## config.mk

```make
export PLATFORM = ihp-sg13g2
export DESIGN_NAME = uart_rx_flat
export DESIGN_NICKNAME = d
export VERILOG_FILES = /design/src/rtl/uart_rx_if.sv /design/src/rtl/uart_rx.sv /design/src/flat_wrapper.sv
export SDC_FILE = /design/constraint.sdc
export NUM_CORES = 1
export LEC_CHECK = 0
export BUFFER_PORTS_ARGS = -buffer_cell sg13g2_buf_4
export CAP_MARGIN = 20
export CORE_UTILIZATION = 39
export CTS_CLUSTER_SIZE = 4
export DETAILED_ROUTE_END_ITERATION = 8
export PLACE_DENSITY = 0.6
export SYNTH_ARGS = -nofsm -noshare
export SYNTH_HDL_FRONTEND = slang
export SYNTH_SLANG_ARGS = --single-unit
export TNS_END_PERCENT = 5
```

## constraint.sdc

```tcl
create_clock -name clock -period 1.4 [get_ports clock]
set_input_delay 0 -clock clock [delete_from_list [all_inputs] [get_ports clock]]
set_output_delay 0 -clock clock [all_outputs]
set_load 0.03 [all_outputs]
```

## src/rtl/uart_rx_if.sv

```systemverilog
// Byte handshake between the UART receiver and the AES block-assembly controller.
// The receiver drives the byte and its status flags; the consumer returns rxRdyClr.
interface uart_rx_if;
  logic       rxRdyClr;
  logic       rxRdy;
  logic [0:7] dout;
  logic       frameErr;
  logic       overrun;

  modport master (
    input  rxRdyClr,
    output rxRdy,
    output dout,
    output frameErr,
    output overrun
  );

  modport slave (
    output rxRdyClr,
    input  rxRdy,
    input  dout,
    input  frameErr,
    input  overrun
  );
endinterface

```

## src/rtl/uart_rx.sv

```systemverilog
// 8N1 UART receiver with 16x oversampling; hands each byte to the AES block
// assembler through a level rxRdy / rxRdyClr handshake and flags framing errors and overruns.
module uart_rx #(
  parameter int CLK_FREQ   = 50000000,
  parameter int BAUD       = 115200,
  parameter int OVERSAMPLE = 16
) (
  input  logic      clock,
  input  logic      reset,
  input  logic      rx,
  uart_rx_if.master bus
);
  localparam int DIV   = CLK_FREQ / (BAUD * OVERSAMPLE);
  localparam int DIV_W = (DIV > 1) ? $clog2(DIV) : 1;
  localparam logic [DIV_W-1:0] DIV_LAST = DIV_W'(DIV - 1);

  localparam logic [1:0] ST_IDLE  = 2'd0;
  localparam logic [1:0] ST_START = 2'd1;
  localparam logic [1:0] ST_DATA  = 2'd2;
  localparam logic [1:0] ST_STOP  = 2'd3;

  logic [1:0]       sync_q;
  logic             rx_prev_q;
  logic             rx_s;
  logic             tick_s;
  logic [1:0]       state_q, state_d;
  logic [DIV_W-1:0] div_q, div_d;
  logic [3:0]       sc_q, sc_d;
  logic [2:0]       idx_q, idx_d;
  logic [0:7]       shreg_q, shreg_d;
  logic             done_q, done_d;
  logic             ferr_q, ferr_d;
  logic             rdy_q, rdy_d;
  logic [0:7]       dout_q, dout_d;
  logic             ovr_q, ovr_d;

  assign rx_s   = sync_q[1];
  assign tick_s = (div_q == DIV_LAST);

  // Two-flop synchroniser plus the delayed copy used for start-edge detection
  always_ff @(posedge clock or negedge reset) begin
    if (!reset) begin
      sync_q    <= 2'b11;
      rx_prev_q <= 1'b1;
    end else begin
      sync_q    <= {sync_q[0], rx};
      rx_prev_q <= rx_s;
    end
  end

  // Frame sequencing: tick divider, sample counter, bit index and shift register
  always_comb begin
    state_d = state_q;
    div_d   = tick_s ? '0 : div_q + DIV_W'(1);
    sc_d    = sc_q;
    idx_d   = idx_q;
    shreg_d = shreg_q;
    done_d  = 1'b0;
    ferr_d  = 1'b0;
    case (state_q)
      ST_IDLE: begin
        // Only a high-to-low transition starts a frame, so a line held low after a bad stop bit is ignored
        if (rx_prev_q && !rx_s) begin
          div_d   = '0;
          sc_d    = 4'd0;
          state_d = ST_START;
        end else begin
          state_d = ST_IDLE;
        end
      end
      ST_START: begin
        if (tick_s) begin
          if (sc_q == 4'd7) begin
            if (rx_s) begin
              state_d = ST_IDLE;
            end else begin
              sc_d    = 4'd0;
              idx_d   = 3'd0;
              state_d = ST_DATA;
            end
          end else begin
            sc_d = sc_q + 4'd1;
          end
        end else begin
          sc_d = sc_q;
        end
      end
      ST_DATA: begin
        if (tick_s) begin
          if (sc_q == 4'd15) begin
            shreg_d[3'd7 - idx_q] = rx_s;
            sc_d  = 4'd0;
            idx_d = idx_q + 3'd1;
            if (idx_q == 3'd7) begin
              state_d = ST_STOP;
            end else begin
              state_d = ST_DATA;
            end
          end else begin
            sc_d = sc_q + 4'd1;
          end
        end else begin
          sc_d = sc_q;
        end
      end
      ST_STOP: begin
        if (tick_s && (sc_q == 4'd15)) begin
          done_d  = rx_s;
          ferr_d  = ~rx_s;
          sc_d    = 4'd0;
          state_d = ST_IDLE;
        end else if (tick_s) begin
          sc_d = sc_q + 4'd1;
        end else begin
          sc_d = sc_q;
        end
      end
      default: begin
        state_d = ST_IDLE;
        sc_d    = 4'd0;
        idx_d   = 3'd0;
      end
    endcase
  end

  // Frame-sequencing state registers
  always_ff @(posedge clock or negedge reset) begin
    if (!reset) begin
      state_q <= ST_IDLE;
      div_q   <= '0;
      sc_q    <= 4'd0;
      idx_q   <= 3'd0;
      shreg_q <= 8'h00;
      done_q  <= 1'b0;
      ferr_q  <= 1'b0;
    end else begin
      state_q <= state_d;
      div_q   <= div_d;
      sc_q    <= sc_d;
      idx_q   <= idx_d;
      shreg_q <= shreg_d;
      done_q  <= done_d;
      ferr_q  <= ferr_d;
    end
  end

  // Consumer handshake: a completing byte wins over a simultaneous clear
  always_comb begin
    rdy_d  = rdy_q;
    dout_d = dout_q;
    ovr_d  = 1'b0;
    if (done_q) begin
      rdy_d  = 1'b1;
      dout_d = shreg_q;
      ovr_d  = rdy_q;
    end else if (bus.rxRdyClr) begin
      rdy_d = 1'b0;
    end else begin
      rdy_d = rdy_q;
    end
  end

  // Registered consumer-facing outputs
  always_ff @(posedge clock or negedge reset) begin
    if (!reset) begin
      rdy_q  <= 1'b0;
      dout_q <= 8'h00;
      ovr_q  <= 1'b0;
    end else begin
      rdy_q  <= rdy_d;
      dout_q <= dout_d;
      ovr_q  <= ovr_d;
    end
  end

  assign bus.rxRdy    = rdy_q;
  assign bus.dout     = dout_q;
  assign bus.frameErr = ferr_q;
  assign bus.overrun  = ovr_q;
endmodule
```

## src/flat_wrapper.sv

```systemverilog
// flat-port wrapper written by rule: the top's interface ports become plain ports
module uart_rx_flat 
#(
  parameter int CLK_FREQ   = 50000000,
  parameter int BAUD       = 115200,
  parameter int OVERSAMPLE = 16
)
  (clock, reset, rx, bus_rxRdyClr, bus_rxRdy, bus_dout, bus_frameErr, bus_overrun);
  uart_rx_if bus_i ();
  input  logic clock;
  input  logic reset;
  input  logic rx;
  input wire logic [$bits(bus_i.rxRdyClr)-1:0] bus_rxRdyClr;
  output wire logic [$bits(bus_i.rxRdy)-1:0] bus_rxRdy;
  output wire logic [$bits(bus_i.dout)-1:0] bus_dout;
  output wire logic [$bits(bus_i.frameErr)-1:0] bus_frameErr;
  output wire logic [$bits(bus_i.overrun)-1:0] bus_overrun;
  assign bus_i.rxRdyClr = bus_rxRdyClr;
  assign bus_rxRdy = bus_i.rxRdy;
  assign bus_dout = bus_i.dout;
  assign bus_frameErr = bus_i.frameErr;
  assign bus_overrun = bus_i.overrun;
  uart_rx #(.CLK_FREQ(CLK_FREQ), .BAUD(BAUD), .OVERSAMPLE(OVERSAMPLE)) u_core (.clock(clock), .reset(reset), .rx(rx), .bus(bus_i));
endmodule
```

---- Yosys cells after proc, flatten, opt, wreduce, memory -nomap -nowiden ----
Index checks and enable logic that the tools add are counted.
storage, ports and cells
  register bits after elaboration ......... 37
  bits in latches ......................... 0
  RAM bits ................................ 0
  memory bits (read-only) ................. 0
  input port bits ......................... 4
  output and inout port bits .............. 11
  word-level logic and storage cells ...... 84
  memories kept ........................... 0
operators by class
  add/subtract/negate cells ............... 4
  multiply operators ...................... 0
  divide/modulo/power cells ............... 0
  $lt $le $gt $ge ......................... 2
  equality and inequality tests ........... 16
  shift-type cells ........................ 0
  muxes and demuxes ....................... 37
  bitwise logic cells ..................... 2
  reductions and logical operators ........ 11
operators with widths
  cell                                                         number
  2-to-1 mux 4 bit                                             8
  one-hot mux 4 bit (4 select lines)                           1
  2-to-1 mux 3 bit                                             5
  2-to-1 mux 5 bit                                             3
  2-to-1 mux 2 bit                                             6
  inequality test 2 x 1 -> 1 bit (second input constant)       6
  2-to-1 mux 1 bit                                             10
  AND reduction 5 bit                                          2
  bitwise mux 8 bit                                            1
  one-hot mux 2 bit (4 select lines)                           1
  one-hot mux 3 bit (2 select lines)                           1
  AND reduction 6 bit                                          1
  adder 5 x 1 -> 5 bit (second input constant)                 1
  equality test 5 bit (second input constant)                  1
  adder 4 x 1 -> 4 bit (second input constant)                 1
  equality test 2 bit (second input constant)                  2
  equality test 4 x 3 -> 1 bit (second input constant)         1
  equality test 4 bit (second input constant)                  1
  >= comparator 4 bit (second input constant)                  1
  less-than comparator 4 x 1 -> 1 bit (second input constant)  1
  NOT 3 -> 4 bit                                               1
  nonzero test 2 bit                                           2
  adder 3 x 1 -> 3 bit (second input constant)                 1
  demux 1 bit (select 3 bit)                                   1
  other kinds (11)                                             13

---- Depth between registers and ports, before layout ----
  depth in word-level cells ............... 7
  gate-level depth with buffers ........... 5
  depth with buffers taken out ............ 4

---- Least setup slack after synthesis ----
OpenSTA, ideal clock, no wires.
  kind .................................... flip-flop to flip-flop
  start ................................... reg u_core.div_q[1]
  end ..................................... reg u_core.shreg_q[2] in the netlist's numbering
  setup time .............................. 0.122 ns
  arrival ................................. 0.997 ns
  data required time ...................... 1.278 ns
  setup slack ............................. 0.281 ns
  stages on the path, launching flop included .. 5
  path buffers ............................ 0
  period minus slack after synthesis ...... 1.119 ns
  cells stage by stage .................... dfrbpq_1 nand3b_1 or3_2 nor4_1 mux2_1
between the ends
  word-level cells in the longest chain between the ends .. 2
RTL lines
  item                           line            text
  start: declaration             uart_rx.sv:27   logic [DIV_W-1:0] div_q, div_d;
  start signal: assignment       uart_rx.sv:138  div_q <= div_d;
  equality test 5 bit            uart_rx.sv:38   assign tick_s = (div_q == DIV_LAST);
  AND reduction 3 bit (no line)  n/a
  end signal: assignment         uart_rx.sv:141  shreg_q <= shreg_d;
  end: declaration               uart_rx.sv:30   logic [0:7] shreg_q, shreg_d;
No other way between the ends.
A chain may end at the register's enable or synchronous reset.

---- Worst setup path after layout ----
  start ................................... reg u_core.sc_q[0]
  end ..................................... reg u_core.shreg_q[0] in the netlist's numbering
between the ends
  word-level cells in the longest chain between the ends .. 2
RTL lines
  item                           line            text
  start: declaration             uart_rx.sv:28   logic [3:0] sc_q, sc_d;
  start signal: assignment       uart_rx.sv:131  sc_q <= 4'd0;
  start signal: assignment       uart_rx.sv:139  sc_q <= sc_d;
  equality test 4 bit            uart_rx.sv:90   if (sc_q == 4'd15) begin
  AND reduction 3 bit (no line)  n/a
No other way between the ends.

==> metrics.md <==
| Metric | Value |
|---|---|
| Result of the run | finished clean |
| Core area | ~7600 um^2 |
| Initial core utilization | 0.3987 |
| Post-Synthesis Net Count | about 150 |
| Number of distinct standard cells referenced by the synthesized netlist | 29 |
| Power per standard cell area | 666.6 nW/um^2 |
| Tap cells | 0 |
| Cell Count, Final, Fillers Out | 187 |
| Quantity of I/O buffers inserted on ports | 14 |
| Vias post-DR | 1179 |
| Wire length on Metal2 | 2.498 mm |
| Top area cells in the synthesized netlist | dfrbpq_1 (60%), mux2_1 (9.5%), nand3_1 (2.7%) |
| HPWL after DPL | around 3.3 mm |
| Hold slack | 0.1986 ns |
| Number of global-route vias before repair | 1208 |
| Sequential area share after synthesis | 0.5954 |
| Setup repair after global routing missed its margin | false |
| Slew @ Worst Pin | 0.2693 ns |
| Vertical die dimension | 123.4 um |
| Clock tree root buffer cell | buf_4 |
| Max capacitance violation total | 0 |
| Deepest level of the CTS H-tree | 3 |
| Post-route minimum period | approximately 1.2 ns |
| Highest achievable clock rate | a little over 800 MHz |
| Metal4 Routed Length | around 32 um |
| Critical path class | reg2reg |
| Total setup violations reported at the end of the flow | 0 |
| Warnings, synthesis | 1 |
| Ratio of final minimum period to clock period | 0.8642 |
| Overflow left after global routing | 0 |
| Longest individual stage delay on the worst path | between 0.2 and 0.3 ns |
| Number of cells after detailed placement | ~170 |
| Clock buffer count from CTS | 9 |
| Max rail drop VDD | between 4000 and 5000 uV |
| Post-synthesis instance total | between 100 and 150 |
| Area share of the leading cell type in the synthesized netlist | 0.5954 |
| Antenna diode count | 0 |
| Total length of routed Metal3 wires | roughly 1.8 mm |
| Critical path's slowest cell | nor4_2 |
| Number of remaining DRC errors | 0 |
| Flip-flop and latch count after synthesis | 37 |
| Wirelength, routed | approximately 4.4 mm |
| Final setup skew | ~0.0042 ns |
| Most common cell in the netlist | dfrbpq_1 |
| Largest net degree at the start of global routing | 9 |
| Overall Global Routing Usage | 0.04246 |
| Leading register cell type out of synthesis | dfrbpq_1 |
| Wire length of the first global-routing pass | between 6 and 7 mm |
| Clock slew seen by the registers of the worst setup and hold paths | around 0.04 ns |
| WL per Instance | 23.37 um |
| Share of final-layout standard cells stronger than drive strength 1 | 0.1604 |
| Cell Rows | 23 |
| Hold WC Path Type | reg2reg |
| Element type at the critical path start | flip-flop |
| Vias per std cell | between 6 and 7 |
| Area leader, netlist | dfrbpq_1 |
| Most common library cells after synthesis | dfrbpq_1 (37), mux2_1 (16), inv_1 (9), nand3_1 (9), nor2_1 (9) |
| Number of hold buffers added after CTS | 3 |
| Number of sinks handled by clock tree synthesis | 37 |
| Top-level I/O count | 15 |
| CTS tree | done |
| CP Data Arrival Time | ~1.3 ns |
| Remaining max-slew budget at the tightest pin | 0.8926 |
| Max-fanout violation count | 0 |
| Width of the chip | 123.4 um |
| Leakage power summed over all cells | between 200 and 300 nW |
| Fin Setup TNS | 0 ns |
| CP delay by family, top | simple AND/OR/NAND/NOR gates |
| DR iter-0 viols | 67 |
| Area of the die | about 15000 um^2 |
| Number of setup buffers added after CTS | 0 |
| TritonRoute pass-1 iters | 4 |
| Antenna violations before repair | 0 |
| Buf/Inv on CP | 0 |
| Type of destination of the critical path | flip-flop |
| Maximum fanout count along the critical path | 6 |
| Maximum count of clock buffers along a single path | 2 |
| Fill cell total of the finished layout | around 440 |
| Fin util | 0.4578 |
| Routability Congestion | 0.4706 |
| Worst-Skew Late Latency | ~0.23 ns |
| Layout area overhead | 14.84% |
| Final number of max-transition violations | 0 |
| Summed instance area of the synthesized netlist | between 3000 and 4000 um^2 |
| Worst endpoint required time | between 1.5 and 2 ns |
| Ordered cell list for the critical path | nand3_1 -> nor4_2 -> nand4_1 -> mux2_1 |
| Post-Synthesis Mean Instance Area | around 20 um^2 |
| Number of gates given a new drive strength after cts | 0 |
| Fin. Hold Viols | 0 |
| Total number of nets in the final design | 190 |
| Number of nets with antenna violations after detailed routing | 0 |
[registers in the layout, indices dropped and copies added, names as in the netlist]
signal	cells
u_core.bus.rxRdy	1
u_core.sc_q	4
u_core.shreg_q	8
u_core.rx_prev_q	1
u_core.bus.frameErr	1
u_core.div_q	5
u_core.bus.dout	8
u_core.bus.overrun	1
u_core.sync_q	2
u_core.state_q	2
u_core.idx_q	3
u_core.done_q	1
[placed cells by master (no fill, tap or decap)]
master	synthesis	routed
xnor2_1	1	1
buf_1	2	10
nor4_2	1	1
dfrbpq_1	37	37
mux2_1	16	16
and3_1	3	3
and2_1	4	4
inv_1	9	12
nand2b_2	1	1
buf_2	0	2
a21oi_1	5	5
nor3_2	1	1
nand3b_1	2	2
a22oi_1	4	4
nor2_1	9	9
xor2_1	2	2
and4_1	2	2
nor2b_1	5	5
nand3_1	9	9
nand2b_1	5	5
nor4_1	3	3
a21o_1	6	6
buf_4	0	23
nor3_1	2	2
dlygate4sd3_1	0	3
o21ai_1	7	7
mux2_2	1	1
nand4_1	1	1
or3_2	1	1
nand2_1	8	8
or2_1	1	1
[stage by stage]
stage	power (W)	worst slack [ns]	cell area [um^2]
after global routing	0.002428	0.09817	3496
after CTS	0.002353	0.2033	3496
after floorplan	0.001788	0.2806	3045
after detailed placement	0.001860	0.2099	3300
final	0.002331	0.1901	3496
after global placement	0.001843	0.2630	3300
[cell families after synthesis]
kind of cell / after synthesis / synth area share
AOI/OAI and AO/OA: 22 / 0.07504
muxes: 17 / 0.1019
xor gates and xnor gates: 3 / 0.01430
DFF: 37 / 0.5954
buffers and inverters: 12 / 0.02861
and+or+nand+nor: 58 / 0.1848
[power by group]
| group | internal [W] | total [W] | switching (W) |
|---|---|---|---|
| combinational | 0.000108 | 0.000220 | 0.000112 |
| sequential | 0.00156 | 0.00163 | 0.0000742 |
| clock | 0.000241 | 0.000480 | 0.000238 |
| total | 0.00191 | 0.00233 | 0.000425 |
[final timing paths]
path | cells after the start | to | slack, ns | startpoint
worst max-delay path | 4 | u_core.shreg_q[0] | 0.19 | u_core.sc_q[0]
worst min-delay path | 0 | u_core.sync_q[1] | 0.20 | u_core.sync_q[0]
worst max register to register | 4 | u_core.shreg_q[0] | 0.19 | u_core.sc_q[0]
worst min register to register | 0 | u_core.sync_q[1] | 0.20 | u_core.sync_q[0]
max in group asynchronous | 4 | u_core.bus.dout[1] | 0.63 | reset
min in group asynchronous | 2 | u_core.div_q[0] | 0.34 | reset
[per-layer routing]
metal	part of all wire	up-vias	global-route usage
Metal1	-	629	-
Metal2	0.57	540	0.1155
Metal3	0.42	10	0.06152
Metal4	0.0073	0	0
Metal5	0	-	0
[layout make-up]
| cell class | count | area, um^2 | area share |
|---|---|---|---|
| Clock buffer | 9 | 130.6 | 0.03736 |
| Multi-Input combinational cell | 100 | 1145 | 0.3275 |
| Clock inverter | 3 | 16.33 | 0.004670 |
| Inverter | 9 | 48.99 | 0.01401 |
| Sequential cell | 37 | 1813 | 0.5184 |
| Timing Repair Buffer | 29 | 342.9 | 0.09808 |
Note: power is estimated with default switching activity, not from simulation.
